**src/rtl/global_defs.sv**
```systemverilog
// Shared memory-interface types for the KNN datapath, plus the ownership
// types used by the memory port scheduler.
//   ADDR / MEM_BLOCK / MEM_TAG / MEM_COMMAND : memory bus types
//   req_owner_e / tag_entry_t                : tag-owner table entries
//   grant_e                                  : scheduler grant selection
package global_defs;

  typedef logic [31:0] ADDR;
  typedef logic [63:0] MEM_BLOCK;
  typedef logic [3:0]  MEM_TAG;

  typedef enum logic [1:0] {
    MEM_NONE  = 2'h0,
    MEM_LOAD  = 2'h1,
    MEM_STORE = 2'h2
  } MEM_COMMAND;

  typedef enum logic {
    OWN_Q = 1'b0,
    OWN_R = 1'b1
  } req_owner_e;

  typedef struct packed {
    logic       valid;
    req_owner_e owner;
  } tag_entry_t;

  typedef enum logic [1:0] {
    GNT_NONE = 2'd0,
    GNT_W    = 2'd1,
    GNT_Q    = 2'd2,
    GNT_R    = 2'd3
  } grant_e;

endpackage

```
**src/rtl/mem_port_scheduler_if.sv**
```systemverilog
// Requester-side bundle of the memory port scheduler.
//   q_* : query load request / response
//   r_* : reference load request / response
//   w_* : writeback store request
// master = requester (KNN memory controller), slave = scheduler.
interface mem_port_scheduler_if;
  import global_defs::*;

  logic     q_req_valid;
  ADDR      q_req_addr;
  logic     q_req_ready;
  logic     q_rsp_valid;
  MEM_BLOCK q_rsp_data;

  logic     r_req_valid;
  ADDR      r_req_addr;
  logic     r_req_ready;
  logic     r_rsp_valid;
  MEM_BLOCK r_rsp_data;

  logic     w_req_valid;
  ADDR      w_req_addr;
  MEM_BLOCK w_req_data;
  logic     w_req_ready;

  modport master (
    output q_req_valid, q_req_addr,
    input  q_req_ready, q_rsp_valid, q_rsp_data,
    output r_req_valid, r_req_addr,
    input  r_req_ready, r_rsp_valid, r_rsp_data,
    output w_req_valid, w_req_addr, w_req_data,
    input  w_req_ready
  );

  modport slave (
    input  q_req_valid, q_req_addr,
    output q_req_ready, q_rsp_valid, q_rsp_data,
    input  r_req_valid, r_req_addr,
    output r_req_ready, r_rsp_valid, r_rsp_data,
    input  w_req_valid, w_req_addr, w_req_data,
    output w_req_ready
  );

endinterface

```
**src/rtl/mem_tag_table.sv**
```systemverilog
// Tag-owner table: one entry per memory tag recording which load requester
// owns an in-flight load.
//   alloc_en/alloc_tag/alloc_owner : record a newly accepted load
//   ret_tag                        : tag of returning data (0 = none)
//   ret_hit/ret_owner              : returning tag is owned; entry is freed
//   ret_stray                      : returning tag has no owner
//   alloc_reuse/reuse_owner        : allocation hits a still-live entry
// A return and an allocation of the same tag in one cycle free first and
// then allocate, so that case is not a reuse.
module mem_tag_table
  import global_defs::*;
#(
  parameter int NUM_TAGS = 16
) (
  input  logic       clk,
  input  logic       rst,
  input  logic       alloc_en,
  input  MEM_TAG     alloc_tag,
  input  req_owner_e alloc_owner,
  input  MEM_TAG     ret_tag,
  output logic       ret_hit,
  output req_owner_e ret_owner,
  output logic       ret_stray,
  output logic       alloc_reuse,
  output req_owner_e reuse_owner
);

  tag_entry_t tag_tbl [NUM_TAGS];
  tag_entry_t ret_entry;
  tag_entry_t alloc_entry;

  assign ret_entry   = tag_tbl[ret_tag];
  assign alloc_entry = tag_tbl[alloc_tag];

  assign ret_hit     = (ret_tag != '0) && ret_entry.valid;
  assign ret_stray   = (ret_tag != '0) && !ret_entry.valid;
  assign ret_owner   = ret_entry.owner;

  assign alloc_reuse = alloc_en && alloc_entry.valid &&
                       !(ret_hit && (ret_tag == alloc_tag));
  assign reuse_owner = alloc_entry.owner;

  // The allocation write comes after the free so it wins on a shared tag.
  always_ff @(posedge clk or negedge rst) begin
    if (!rst) begin
      for (int i = 0; i < NUM_TAGS; i++) tag_tbl[i] <= '0;
    end else begin
      if (ret_hit) tag_tbl[ret_tag].valid <= 1'b0;
      if (alloc_en) tag_tbl[alloc_tag] <= '{valid: 1'b1, owner: alloc_owner};
    end
  end

endmodule

```
**src/rtl/mem_port_scheduler.sv**
```systemverilog
// Shares the single memory port between query loads (Q), reference loads (R)
// and result writeback stores (W). Fixed priority W > Q > R, at most one
// command per cycle; load tags are tracked so returned data reaches its owner.
//   clk, rst (async, active low)
//   req                      : requester bundle (slave side)
//   mem2proc_transaction_tag : acceptance tag for this cycle's command, 0 = rejected
//   mem2proc_data/_data_tag  : load return, tag 0 = none
//   proc2mem_command/addr/data : command to memory
//   idle                     : no loads outstanding and no request pending
//   err_stray_tag            : sticky, a return carried an unowned tag
//   err_tag_reuse            : sticky, an accepted load reused a live tag
// MAX_OUTSTANDING must stay at or below 15.
module mem_port_scheduler
  import global_defs::*;
#(
  parameter int MAX_OUTSTANDING = 8,
  parameter int NUM_TAGS        = 16
) (
  input  logic       clk,
  input  logic       rst,
  mem_port_scheduler_if.slave req,
  input  MEM_TAG     mem2proc_transaction_tag,
  input  MEM_BLOCK   mem2proc_data,
  input  MEM_TAG     mem2proc_data_tag,
  output MEM_COMMAND proc2mem_command,
  output ADDR        proc2mem_addr,
  output MEM_BLOCK   proc2mem_data,
  output logic       idle,
  output logic       err_stray_tag,
  output logic       err_tag_reuse
);

  localparam int CW = $clog2(MAX_OUTSTANDING + 1);

  logic [CW-1:0] q_cnt, r_cnt;
  logic          q_elig, r_elig;
  grant_e        grant;
  logic          tag_ok;
  logic          alloc_en;
  req_owner_e    alloc_owner;
  logic          ret_hit, ret_stray, alloc_reuse;
  req_owner_e    ret_owner, reuse_owner;
  logic          q_dec_ret, r_dec_ret, q_dec_reuse, r_dec_reuse;

  assign q_elig = req.q_req_valid && (q_cnt < CW'(MAX_OUTSTANDING));
  assign r_elig = req.r_req_valid && (r_cnt < CW'(MAX_OUTSTANDING));

  always_comb begin
    grant            = GNT_NONE;
    proc2mem_command = MEM_NONE;
    proc2mem_addr    = '0;
    proc2mem_data    = '0;
    if (req.w_req_valid) begin
      grant            = GNT_W;
      proc2mem_command = MEM_STORE;
      proc2mem_addr    = req.w_req_addr;
      proc2mem_data    = req.w_req_data;
    end else if (q_elig) begin
      grant            = GNT_Q;
      proc2mem_command = MEM_LOAD;
      proc2mem_addr    = req.q_req_addr;
    end else if (r_elig) begin
      grant            = GNT_R;
      proc2mem_command = MEM_LOAD;
      proc2mem_addr    = req.r_req_addr;
    end
  end

  assign tag_ok          = (mem2proc_transaction_tag != '0);
  assign req.w_req_ready = (grant == GNT_W) && tag_ok;
  assign req.q_req_ready = (grant == GNT_Q) && tag_ok;
  assign req.r_req_ready = (grant == GNT_R) && tag_ok;

  assign alloc_en    = req.q_req_ready || req.r_req_ready;
  assign alloc_owner = req.r_req_ready ? OWN_R : OWN_Q;

  mem_tag_table #(
    .NUM_TAGS (NUM_TAGS)
  ) u_tag_table (
    .clk         (clk),
    .rst         (rst),
    .alloc_en    (alloc_en),
    .alloc_tag   (mem2proc_transaction_tag),
    .alloc_owner (alloc_owner),
    .ret_tag     (mem2proc_data_tag),
    .ret_hit     (ret_hit),
    .ret_owner   (ret_owner),
    .ret_stray   (ret_stray),
    .alloc_reuse (alloc_reuse),
    .reuse_owner (reuse_owner)
  );

  assign q_dec_ret   = ret_hit && (ret_owner == OWN_Q);
  assign r_dec_ret   = ret_hit && (ret_owner == OWN_R);
  assign q_dec_reuse = alloc_reuse && (reuse_owner == OWN_Q);
  assign r_dec_reuse = alloc_reuse && (reuse_owner == OWN_R);

  // A requester can gain one and lose up to two loads in the same cycle
  // (an accept, a return, and an overwritten live tag).
  always_ff @(posedge clk or negedge rst) begin
    if (!rst) begin
      q_cnt <= '0;
      r_cnt <= '0;
    end else begin
      q_cnt <= q_cnt + CW'(req.q_req_ready) - CW'(q_dec_ret) - CW'(q_dec_reuse);
      r_cnt <= r_cnt + CW'(req.r_req_ready) - CW'(r_dec_ret) - CW'(r_dec_reuse);
    end
  end

  always_ff @(posedge clk or negedge rst) begin
    if (!rst) begin
      req.q_rsp_valid <= 1'b0;
      req.q_rsp_data  <= '0;
      req.r_rsp_valid <= 1'b0;
      req.r_rsp_data  <= '0;
      err_stray_tag   <= 1'b0;
      err_tag_reuse   <= 1'b0;
    end else begin
      req.q_rsp_valid <= q_dec_ret;
      req.r_rsp_valid <= r_dec_ret;
      if (q_dec_ret) req.q_rsp_data <= mem2proc_data;
      if (r_dec_ret) req.r_rsp_data <= mem2proc_data;
      err_stray_tag   <= err_stray_tag | ret_stray;
      err_tag_reuse   <= err_tag_reuse | alloc_reuse;
    end
  end

  assign idle = (q_cnt == '0) && (r_cnt == '0) &&
                !req.q_req_valid && !req.r_req_valid && !req.w_req_valid;

endmodule

```
**src/flat_wrapper.sv**
```systemverilog
// flat-port wrapper written by rule: the top's interface ports become plain ports
module mem_port_scheduler_flat import global_defs::*;
#(
  parameter int MAX_OUTSTANDING = 8,
  parameter int NUM_TAGS        = 16
)
  (clk, rst, mem2proc_transaction_tag, mem2proc_data, mem2proc_data_tag, proc2mem_command, proc2mem_addr, proc2mem_data, idle, err_stray_tag, err_tag_reuse, req_q_req_valid, req_q_req_addr, req_q_req_ready, req_q_rsp_valid, req_q_rsp_data, req_r_req_valid, req_r_req_addr, req_r_req_ready, req_r_rsp_valid, req_r_rsp_data, req_w_req_valid, req_w_req_addr, req_w_req_data, req_w_req_ready);
  mem_port_scheduler_if req_i ();
  input  logic clk;
  input  logic rst;
  input  MEM_TAG mem2proc_transaction_tag;
  input  MEM_BLOCK mem2proc_data;
  input  MEM_TAG mem2proc_data_tag;
  output MEM_COMMAND proc2mem_command;
  output ADDR proc2mem_addr;
  output MEM_BLOCK proc2mem_data;
  output logic idle;
  output logic err_stray_tag;
  output logic err_tag_reuse;
  input wire logic [$bits(req_i.q_req_valid)-1:0] req_q_req_valid;
  input wire logic [$bits(req_i.q_req_addr)-1:0] req_q_req_addr;
  output wire logic [$bits(req_i.q_req_ready)-1:0] req_q_req_ready;
  output wire logic [$bits(req_i.q_rsp_valid)-1:0] req_q_rsp_valid;
  output wire logic [$bits(req_i.q_rsp_data)-1:0] req_q_rsp_data;
  input wire logic [$bits(req_i.r_req_valid)-1:0] req_r_req_valid;
  input wire logic [$bits(req_i.r_req_addr)-1:0] req_r_req_addr;
  output wire logic [$bits(req_i.r_req_ready)-1:0] req_r_req_ready;
  output wire logic [$bits(req_i.r_rsp_valid)-1:0] req_r_rsp_valid;
  output wire logic [$bits(req_i.r_rsp_data)-1:0] req_r_rsp_data;
  input wire logic [$bits(req_i.w_req_valid)-1:0] req_w_req_valid;
  input wire logic [$bits(req_i.w_req_addr)-1:0] req_w_req_addr;
  input wire logic [$bits(req_i.w_req_data)-1:0] req_w_req_data;
  output wire logic [$bits(req_i.w_req_ready)-1:0] req_w_req_ready;
  assign req_i.q_req_valid = req_q_req_valid;
  assign req_i.q_req_addr = req_q_req_addr;
  assign req_q_req_ready = req_i.q_req_ready;
  assign req_q_rsp_valid = req_i.q_rsp_valid;
  assign req_q_rsp_data = req_i.q_rsp_data;
  assign req_i.r_req_valid = req_r_req_valid;
  assign req_i.r_req_addr = req_r_req_addr;
  assign req_r_req_ready = req_i.r_req_ready;
  assign req_r_rsp_valid = req_i.r_rsp_valid;
  assign req_r_rsp_data = req_i.r_rsp_data;
  assign req_i.w_req_valid = req_w_req_valid;
  assign req_i.w_req_addr = req_w_req_addr;
  assign req_i.w_req_data = req_w_req_data;
  assign req_w_req_ready = req_i.w_req_ready;
  mem_port_scheduler #(.MAX_OUTSTANDING(MAX_OUTSTANDING), .NUM_TAGS(NUM_TAGS)) u_core (.clk(clk), .rst(rst), .req(req_i), .mem2proc_transaction_tag(mem2proc_transaction_tag), .mem2proc_data(mem2proc_data), .mem2proc_data_tag(mem2proc_data_tag), .proc2mem_command(proc2mem_command), .proc2mem_addr(proc2mem_addr), .proc2mem_data(proc2mem_data), .idle(idle), .err_stray_tag(err_stray_tag), .err_tag_reuse(err_tag_reuse));
endmodule
```
**config.mk**
```make
export PLATFORM = ihp-sg13g2
export DESIGN_NAME = mem_port_scheduler_flat
export DESIGN_NICKNAME = d
export VERILOG_FILES = /design/src/rtl/global_defs.sv /design/src/rtl/mem_port_scheduler_if.sv /design/src/rtl/mem_tag_table.sv /design/src/rtl/mem_port_scheduler.sv /design/src/flat_wrapper.sv
export SDC_FILE = /design/constraint.sdc
export NUM_CORES = 1
export LEC_CHECK = 0
export BUFFER_PORTS_ARGS = -buffer_cell sg13g2_buf_2
export CAP_MARGIN = 20
export CORE_MARGIN = 25
export CORE_UTILIZATION = 51
export DETAILED_ROUTE_END_ITERATION = 16
export GPL_TIMING_DRIVEN = 1
export PLACE_DENSITY = 0.9
export RECOVER_POWER = 100
export REMOVE_ABC_BUFFERS = 1
export SLEW_MARGIN = 0
export SYNTH_ARGS = -nofsm -noshare
export SYNTH_HDL_FRONTEND = slang
export SYNTH_SLANG_ARGS = --single-unit
```
**constraint.sdc**
```tcl
create_clock -name clk -period 4.6 [get_ports clk]
set_input_delay 0.92 -clock clk [delete_from_list [all_inputs] [get_ports clk]]
set_output_delay 0.92 -clock clk [all_outputs]
set_load 0.03 [all_outputs]
```
==> results.md, run 1 <==
* Vias in the first global route at 8214
* Crit-path max FO at 7
* Final WL at 50240 um
* Most common cell after layout, fill and taps aside: buf_1
* Maximum vdd drop at 3870 uV
* Fin crit share at 72.98%
* Failing checks: fanout limit
* Initial Util at 52.10%
* Status: complete, but fails checks
* Worst min path class: flop to flop
* Sink Count at 170
* Core footprint at 0.02931 mm^2
* Final count of negative-setup-slack endpoints at 0
* Post-synthesis sequential area ratio at 54.54%
* WP data arrival at 2.44 ns
* Site row count at 45
* Setup Skew at 0.008915 ns
* RSZ-0062 raised after global routing: false
* Rel. slew slack at 78.55%
* Static Leak at 703.0 nW
* Max-fanout violation count at 1
* Average size of a mapped cell at 20.72 um^2
* Post-Syn Area at 0.01527 mm^2
* Achievable Freq at 0.2979 GHz
* Crit path from: req_w_req_valid
* Pre-Repair DR Iteration Count at 4
* First-pass GRT wire length at 69150 um
* Post-synthesis cell type count at 32
* Critical path type: input port to output pin
* WHS at 0.3057 ns
* Max Cap Viol at 0
* Post-DP HPWL at 41210 um
* Total global routing overflow at 0
* Most frequent cells in the layout: 329 x buf_1, 229 x buf_2, 170 x dfrbpq_1
* Total global routing track utilization at 12.87%
* Initial antenna violation count at 0
* Reg-to-reg startpoint: u_core.q_cnt[3]
* WL Metal4 at 1644 um
* Placer Congestion at 0.8307
* CP Launch Type: input port
* Pwr Density at 303.7 mW/mm^2
* Antenna-violating nets left at 0
* I/O Pins at 471
* CTS Buffer Depth at 3
* Final hold vios at 0
* CTS buffer count at 49
* Hold buffer count at cts at 0
* CTS tree: built
* Final Max Slew Viols at 0
* Fin crit period at 3.357 ns
* Cts repair resizes at 0
* Via count at 7931
* Clock transition at path regs at 0.02 ns
* Tapcells at 0
* Residual DRC count at 0
* Nets at 1527
* Layout area overhead at 35.80%
* Core Util, Final at 70.75%
* Layout fillers at 1330
* Storage element area at 0.008328 mm^2
* Die area at 0.04974 mm^2
* Routed Metal2 length at 24070 um
* Die height at 223.0 um
* Die X at 223.0 um
* Worst Hold Launch: u_core.err_tag_reuse
* Tightest Pin Transition at 0.5379 ns
* WP data required at 3.68 ns
* H-Tree Depth at 5
* Share of cells above drive strength 1 at 21.57%
* Worst skew pair latency at 0.37 ns
* Seq cells post-synth at 170
* Ys Warns at 1
* Wire length per cell at 38.71 um
* Post-Syn Instances at 737
* Critical Path End Type: output pin
* ANT cells at 0
* Initial DRC count at 404
* Area of the multi-input gates at 0.006320 mm^2
* Buffers added on ports at 470
* Via density at 6.110
* Root buf cell: buf_8
* Largest net degree at the start of global routing at 17
* Setup TNS at 0 ns
* Post-CTS Setup Repair Bufs at 0
* Length of routed Metal3 wiring at 24310 um
## through the flow
stage / std cells / power (W) / cell area [um^2] / setup WS, ns
after floorplan: 681 / 0.004102 / 14710 / 1.390
after global placement: 1239 / 0.004812 / 19620 / 1.411
after detailed placement: 1239 / 0.004872 / 19620 / 1.336
after CTS: 1298 / 0.006436 / 21170 / 1.330
after global routing: 1298 / 0.006513 / 20740 / 1.073
final: 1298 / 0.006299 / 20740 / 1.243
## cells in the mapped netlist (all sizes together)
library cell | number | share of area, %
nand4 | 2 | 0.14
a22oi | 35 | 2.5
mux2 | 158 | 19
and3 | 4 | 0.33
or2 | 4 | 0.24
a221oi | 7 | 0.67
nand2 | 98 | 4.7
buf | 56 | 3.6
o21ai | 27 | 1.6
nor4 | 8 | 0.57
mux4 | 11 | 2.7
nor2 | 16 | 0.76
dfrbpq | 170 | 55
nand3b | 3 | 0.25
nand2b | 12 | 0.75
a21o | 1 | 0.083
nor2b | 6 | 0.38
inv | 12 | 0.43
xnor2 | 9 | 0.86
nand3 | 9 | 0.53
a21oi | 1 | 0.059
or4 | 2 | 0.19
and2 | 74 | 4.4
or3 | 2 | 0.17
nor3 | 6 | 0.36
xor2 | 4 | 0.38
## worst max-delay path: stages
cell	delay, ns
buf_1	0.09
buf_1	0.16
buf_1	0.16
buf_1	0.14
buf_1	0.16
buf_1	0.14
buf_1	0.14
buf_1	0.14
buf_1	0.13
and2_1	0.10
buf_1	0.16
## area by class of cell
type	count	share of cell area, %
Sequential cell	170	40.16
Multi-Input combinational cell	499	30.48
Timing Repair Buffer	558	21.53
Clock buffer	49	7.253
Inverter	12	0.3150
Clock inverter	10	0.2625
## path summary, 6_finish.rpt
path                       slack [ns]  depth (start not counted)                       end
min in group asynchronous        0.85                          1      u_core.err_stray_tag
max in group asynchronous        2.55                          6  u_core.req.q_rsp_data[4]
setup / recovery                 1.24                         11         proc2mem_data[21]
hold / removal                   0.31                          1      u_core.err_tag_reuse
setup reg to reg                 2.38                          8           u_core.q_cnt[3]
hold reg to reg                  0.31                          1      u_core.err_tag_reuse
## where the power goes
group	internal [W]	total [W]	switching, W
Clock	0.00104	0.00153	0.000490
Combinational	0.000662	0.00174	0.00108
Sequential	0.00280	0.00303	0.000236
Total	0.00449	0.00630	0.00180
## logic make-up after synthesis
logic type | count (synthesis) | synth area share (%)
AOI/OAI and AO/OA | 71 | 4.899
xor gates and xnor gates | 13 | 1.236
buffers and inverters | 68 | 4.076
DFF | 170 | 54.54
muxes | 169 | 21.52
and+or+nand+nor | 246 | 13.73
## flip-flops by register name, summed over array words and instances (netlist names)
name	flops
u_core.req.r_rsp_data	64
u_core.err_tag_reuse	1
u_core.req.q_rsp_valid	1
u_core.req.q_rsp_data	64
u_core.r_cnt	4
u_core.err_stray_tag	1
u_core.u_tag_table.tag_tbl	30
u_core.req.r_rsp_valid	1
u_core.q_cnt	4
## metal layers
metal / global-route usage [%] / share of wire (%) / vias to the layer above
Metal3: 22.13 / 48 / 269
Metal5: 0.1348 / 0.42 / -
Metal1: - / - / 3825
Metal4: 0.7784 / 3.3 / 17
Metal2: 29.20 / 48 / 3820
(Power assumes the default switching activity.)
==> inputs of run 2 (changes only) <==
ABC_AREA = 1   (was not set)
CORE_UTILIZATION = 44   (was 51)
PLACE_DENSITY = 0.81   (was 0.9)
clock period = 2.85 ns   (was 4.6 ns; I/O delays follow)
==> run 2 against run 1 <==
Net effect: count of clock-buffer cells in the layout did not move; worst hold slack got worse by 0.024 ns; via count rose by 21%; final cell count rose by 30%; core utilization fell by 9.7 points; area after synthesis rose by 4.1%; sequential power rose by 62%; the run still ends with fanout limit unresolved; largest power group unchanged; setup slack got worse by 0.84 ns; non-clock buffer count rose by 20; synthesized cell count rose by 51%; largest cell class unchanged.
==> results.md, run 2 <==
* Status: complete, but fails checks
* Failing checks: fanout limit
* Tightest Pin Transition at 0.3915 ns
* Cts repair resizes at 0
* CP delay by family, top: buffers and inverters
* R2R Setup Slk at 0.91 ns
* Die X at 240.0 um
* CTS Buffer Depth at 3
* Site row count at 49
* Max incr delay on CP at 0.21 ns
* Reg-to-reg startpoint: u_core.u_tag_table.tag_tbl[17]
* Total global routing overflow at 0
* Vias in the first global route at 9594
* Critical path type: input port to output pin
* Combinational Power Share at 27.5%
* Post-Layout Cell Count at 1691
* WP data arrival at 1.88 ns
* Most frequent cell after synthesis: inv_1
* WP data required at 2.28 ns
* H-Tree Depth at 5
* Final WL at 54310 um
* Dominant cell type by area after synthesis: dfrbpq_1
* Worst min path class: flop to flop
* Core Util, Final at 61.08%
* Worst skew pair latency at 0.37 ns
* Sequential cell fraction of total power at 48.3%
* Post-synthesis cell type count at 28
* Clock transition at path regs at 0.03 ns
* WP depth at 8
* Post-Syn Area at 0.01589 mm^2
* Setup TNS at 0 ns
* Antenna-violating nets left at 0
* Buffers added on ports at 470
* Average size of a mapped cell at 14.28 um^2
* Post-DP HPWL at 46200 um
* CTS tree: built
* Fin crit share at 85.85%
* I/O Pins at 471
* Main flop type after synthesis: dfrbpq_1
* Internal Pwr Total at 0.007029 W
* Final Max Slew Viols at 0
* Final hold vios at 0
* Most instantiated cells after synthesis: 195 x inv_1, 170 x dfrbpq_1, 165 x nor2_1, 160 x nand2_1, 139 x a21oi_1
* RSZ-0062 raised after global routing: false
* Most used cell along the critical path: buf_1
* Most frequent cells in the layout: 344 x buf_1, 234 x buf_2, 206 x inv_1
* Total global routing track utilization at 12.08%
* Largest regs: u_core.req.q_rsp_data (64), u_core.req.r_rsp_data (64), u_core.u_tag_table.tag_tbl (30)
* Post-synth top area share at 52.42%
* Buffers plus inverters on the worst setup path at 6
* Critical Path End Type: output pin
* Rel. slew slack at 84.39%
* Largest net degree at the start of global routing at 17
* ANT cells at 0
* First-pass GRT wire length at 76270 um
* Crit-path max FO at 8
* Hold buffer count at cts at 0
* Residual DRC count at 0
* Post-synthesis sequential area ratio at 52.42%
* Pre-Repair DR Iteration Count at 5
* Critical Path End: proc2mem_addr[4]
* Sink Count at 170
* Core footprint at 0.03503 mm^2
* Layout area overhead at 34.66%
* Final worst slack at 0.4032 ns
* Via density at 5.669
* Initial antenna violation count at 0
* Clk pwr share at 24.2%
* Via count at 9587
* Cell count after placement at 1632
* Post-Syn Instances at 1113
* Fin crit period at 2.447 ns
* CP Launch Type: input port
* Ys Warns at 1
* Placer Congestion at 0.7362
* Final count of negative-setup-slack endpoints at 0
* Cell Chain, Critical Path: buf_1, buf_1, buf_1, buf_1, buf_1, a22oi_1, o21ai_1, buf_1
* Pwr Density at 475.9 mW/mm^2
* Die height at 240.0 um
* Post-CTS Setup Repair Bufs at 0
* Achievable Freq at 0.4087 GHz
* Crit path from: req_w_req_valid
* Die area at 0.05761 mm^2
* Root buf cell: buf_8
* Slowest CP cell: buf_1
* Layout fillers at 2006
* Tapcells at 0
* Seq cells post-synth at 170
* CTS buffer count at 49
* Max-fanout violation count at 1
* Crit Reg-Reg Endpoint: u_core.req.r_rsp_data[34]
* Initial Util at 45.36%
* Most common cell after layout, fill and taps aside: buf_1
* Nets at 1920
* Sw Share at 30.96%
* Static Leak at 963.5 nW
* Share of cells above drive strength 1 at 18.81%
* Synth top area cells: dfrbpq_1 52%, a21oi_1 7.9%, nor2_1 7.5%
* Initial DRC count at 706
* Placement Setup Slack at 0.3484 ns
* Maximum vdd drop at 10030 uV
* Max Cap Viol at 0
* R2R cell count at 13
* Switching power at 0.003152 W
* Wire length per cell at 32.12 um
* Setup Skew at 0.008075 ns
-- run 2: changes by cell type after synthesis, sizes merged, moves of 7 or more --
cell,previous run,this run
inv,12,204
nor2,16,186
mux2,158,0
a21oi,1,142
nand2,98,175
and2,74,0
o21ai,27,68
nand3,9,47
mux4,11,0
a221oi,7,0
nand2b,12,5
nor4,8,1
-- run 2: final cells by class --
class                   instances  area [um^2]  area share [%]
repair buffers                578         4619           21.59
clock inverters                10        54.43          0.2544
flip-flops and latches        170         8328           38.92
multi-input cells             680         5757           26.91
clock buffers                  49         1504           7.030
inverters                     204         1132           5.292
-- run 2: kinds of logic after synthesis --
family | synth area share [%]
simple gates | 20.96
buf+inv | 10.98
flops | 52.42
compound gates | 14.55
xor+xnor | 1.096
-- run 2: layer usage --
layer   part of all wire, %  global-route usage [%]  routed length (um)
Metal2                   53                   31.11               28560
Metal3                   41                   18.19               22510
Metal4                  5.9                  0.4274                3223
Metal5                0.024                       0                  13
-- run 2: worst min path at each step --
stage	cells after the start	startpoint	to	slack, ns
after detailed placement	1	u_core.r_cnt[0]	u_core.r_cnt[0]	0.28
after floorplan	1	u_core.r_cnt[0]	u_core.r_cnt[0]	0.26
after global routing	1	u_core.r_cnt[0]	u_core.r_cnt[0]	0.29
after global placement	1	u_core.r_cnt[0]	u_core.r_cnt[0]	0.27
after CTS	1	u_core.r_cnt[0]	u_core.r_cnt[0]	0.29
final	1	u_core.r_cnt[0]	u_core.r_cnt[0]	0.28
-- run 2: power groups by stage --
stage	clock network, W	registers (W)	logic (W)
floorplan	0	0.00563	0.000905
global placement	0	0.00493	0.00294
detailed placement	0	0.00494	0.00302
CTS	0.00248	0.00493	0.00304
global route	0.00260	0.00499	0.00304
finish	0.00247	0.00492	0.00280
-- run 2: worst register-to-register path: stages, from the launching register on --
cell      delay [ns]
dfrbpq_1        0.22
nand3_1         0.12
nand2_2         0.06
nor2_2          0.04
nor2_2          0.04
nor2_1          0.07
nand2_2         0.06
nor2b_1         0.32
buf_2           0.21
buf_1           0.15
buf_1           0.16
buf_1           0.19
nor2_1          0.08
a21oi_1         0.09
-- run 2: through the flow --
stage	power [W]	cell area, um^2	hold slack (ns)
final	0.01018	21400	0.2817
after global routing	0.01063	21400	0.2915
after CTS	0.01046	21900	0.2860
after detailed placement	0.007960	20340	0.2816
after global placement	0.007863	20340	0.2712
after floorplan	0.006539	15280	0.2602
==> inputs of run 3 (changes only) <==
CELL_PAD_IN_SITES_DETAIL_PLACEMENT = 2   (was not set)
CELL_PAD_IN_SITES_GLOBAL_PLACEMENT = 2   (was not set)
CORE_UTILIZATION = 25   (was 44)
PLACE_DENSITY = 0.8   (was 0.81)
==> run 3 against run 2 <==
Net effect: largest power group unchanged; clock power barely moved; critical endpoint is now u_core.req.q_rsp_data[20]; sequential share of layout area is essentially flat; critical path type is now input port to flop; worst hold slack improved by 0.0048 ns; critical path depth up 8; die area increased by 58%; largest cell class unchanged; the run still ends with fanout limit unresolved; combinational power rose by 2%.
==> results.md, run 3 (synthesis gave the netlist of run 2 again) <==
* Die height at 302.1 um
* Post-DP Area at 0.02032 mm^2
* Via count at 9387
* I/O Pins at 471
* Most used cell along the critical path: buf_1
* Max-fanout violation count at 1
* Initial Util at 25.32%
* CTS buffer count at 49
* Crit-path max FO at 8
* WP data arrival at 2.75 ns
* Placement Setup Slack at 0.2630 ns
* Post-CTS Setup Repair Bufs at 0
* Maximum vdd drop at 5034 uV
* CTS Buffer Depth at 3
* Post-DP HPWL at 54700 um
* Routed Metal2 length at 36720 um
* Initial DRC count at 521
* RSZ-0062 raised after global routing: false
* Layout area overhead at 34.75%
* Total global routing overflow at 0
* Core footprint at 0.06275 mm^2
* Initial antenna violation count at 0
* Placer Congestion at 0.6331
* Via density at 5.558
* Failing checks: fanout limit
* Worst min path class: flop to flop
* WHS at 0.2865 ns
* Achievable Freq at 0.3994 GHz
* Worst skew pair latency at 0.38 ns
* Setup Skew at 0.02535 ns
* ANT cells at 0
* Die X at 302.1 um
* Design area at 0.02141 mm^2
* Final count of negative-setup-slack endpoints at 0
* Tapcells at 0
* H-Tree Depth at 5
* First-pass GRT wire length at 87170 um
* Hold buffer count at cts at 0
* CP delay by family, top: simple AND/OR/NAND/NOR gates
* Final WL at 62790 um
* Max incr delay on CP at 0.35 ns
* Final hold vios at 0
* Buffers plus inverters on the worst setup path at 6
* Site row count at 66
* Nets at 1918
* Uppermost layer routed: Metal5
* Largest regs: u_core.req.q_rsp_data (64), u_core.req.r_rsp_data (64), u_core.u_tag_table.tag_tbl (30)
* Clock transition at path regs at 0.03 ns
* WP data required at 3.10 ns
* Rel. slew slack at 83.64%
* Status: complete, but fails checks
* Critical Path End Type: flop
* Static Leak at 2639 nW
* Critical path type: input port to flop
* Fin crit period at 2.504 ns
* Root buf cell: buf_8
* Max Cap Viol at 0
* Share of cells above drive strength 1 at 19.30%
* Pre-Repair DR Iteration Count at 4
* Cts repair resizes at 0
* WL Metal4 at 1315 um
* Most common cell after layout, fill and taps aside: buf_1
* Pwr Density at 480.9 mW/mm^2
* Residual DRC count at 0
* CTS tree: built
* Tot Pwr at 0.01030 W
* Most frequent cells in the layout: 340 x buf_1, 236 x buf_2, 206 x inv_1
* Wire length per cell at 37.18 um
* Largest net degree at the start of global routing at 17
* CP Launch Type: input port
* Vias in the first global route at 10330
* Final Max Slew Viols at 0
* Layout fillers at 4576
* Final worst slack at 0.3464 ns
* Tightest Pin Transition at 0.4101 ns
* Die area at 0.09126 mm^2
* Total global routing track utilization at 8.787%
* Fin crit share at 87.85%
* Sink Count at 170
* Cell Chain, Critical Path: buf_1, buf_1, nor2_1, nand2_2, nand2_2, nor2_2, nor2_2, nor2_2, nand2_1, nor2b_2, buf_1, buf_1, buf_1, buf_1, nor2_1, a21oi_1
* Buffers added on ports at 470
* Antenna-violating nets left at 0
* Length of routed Metal3 wiring at 24750 um
* Slowest CP cell: nor2_1
-- run 3: cell types whose count changed in the layout (fill, tap and decap cells not counted) --
cell / previous run / this run
nand2_2: 10 / 12
buf_2: 234 / 236
nor2b_2: 0 / 2
buf_1: 344 / 340
nand2_1: 165 / 163
nor3_1: 1 / 0
nor2_1: 171 / 170
nor2_2: 15 / 16
nor3_2: 0 / 1
nor2b_1: 4 / 2
-- run 3: routing by layer --
layer | vias up | track usage [%]
Metal1 | 4761 | -
Metal5 | - | 0
Metal2 | 4506 | 23.52
Metal3 | 118 | 12.64
Metal4 | 2 | 0.1465
-- run 3: layout make-up --
cell class | count | area (um^2) | share of cell area [%]
Clock inverter | 10 | 54.43 | 0.2542
Clock buffer | 49 | 1504 | 7.025
Timing Repair Buffer | 576 | 4609 | 21.53
Multi-Input combinational cell | 680 | 5782 | 27.01
Sequential cell | 170 | 8328 | 38.90
Inverter | 204 | 1132 | 5.288
-- run 3: report_power, final --
part           switching (W)  internal [W]
Clock               0.000806       0.00168
Sequential          0.000394       0.00456
Combinational        0.00206      0.000793
-- run 3: per-stage QoR --
stage	setup TNS [ns]	cells	utilization [%]
floorplan	-1.660	1054	-
global placement	0	1630	32.38
detailed placement	0	1630	32.38
CTS	0	1689	34.86
global route	0	1689	34.12
finish	0	1689	34.12
-- run 3: final timing paths --
| kind | startpoint | end | slack, ns | cells after the start |
|---|---|---|---|---|
| worst min register to register | u_core.r_cnt[0] | u_core.r_cnt[0] | 0.29 | 1 |
| worst max register to register | u_core.q_cnt[3] | u_core.r_cnt[3] | 0.83 | 17 |
| worst max-delay path | mem2proc_data_tag[1] | u_core.req.q_rsp_data[20] | 0.35 | 16 |
| max in group asynchronous | rst | u_core.u_tag_table.tag_tbl[3] | 1.65 | 4 |
| worst min-delay path | u_core.r_cnt[0] | u_core.r_cnt[0] | 0.29 | 1 |
| min in group asynchronous | rst | u_core.req.r_rsp_data[59] | 0.64 | 2 |
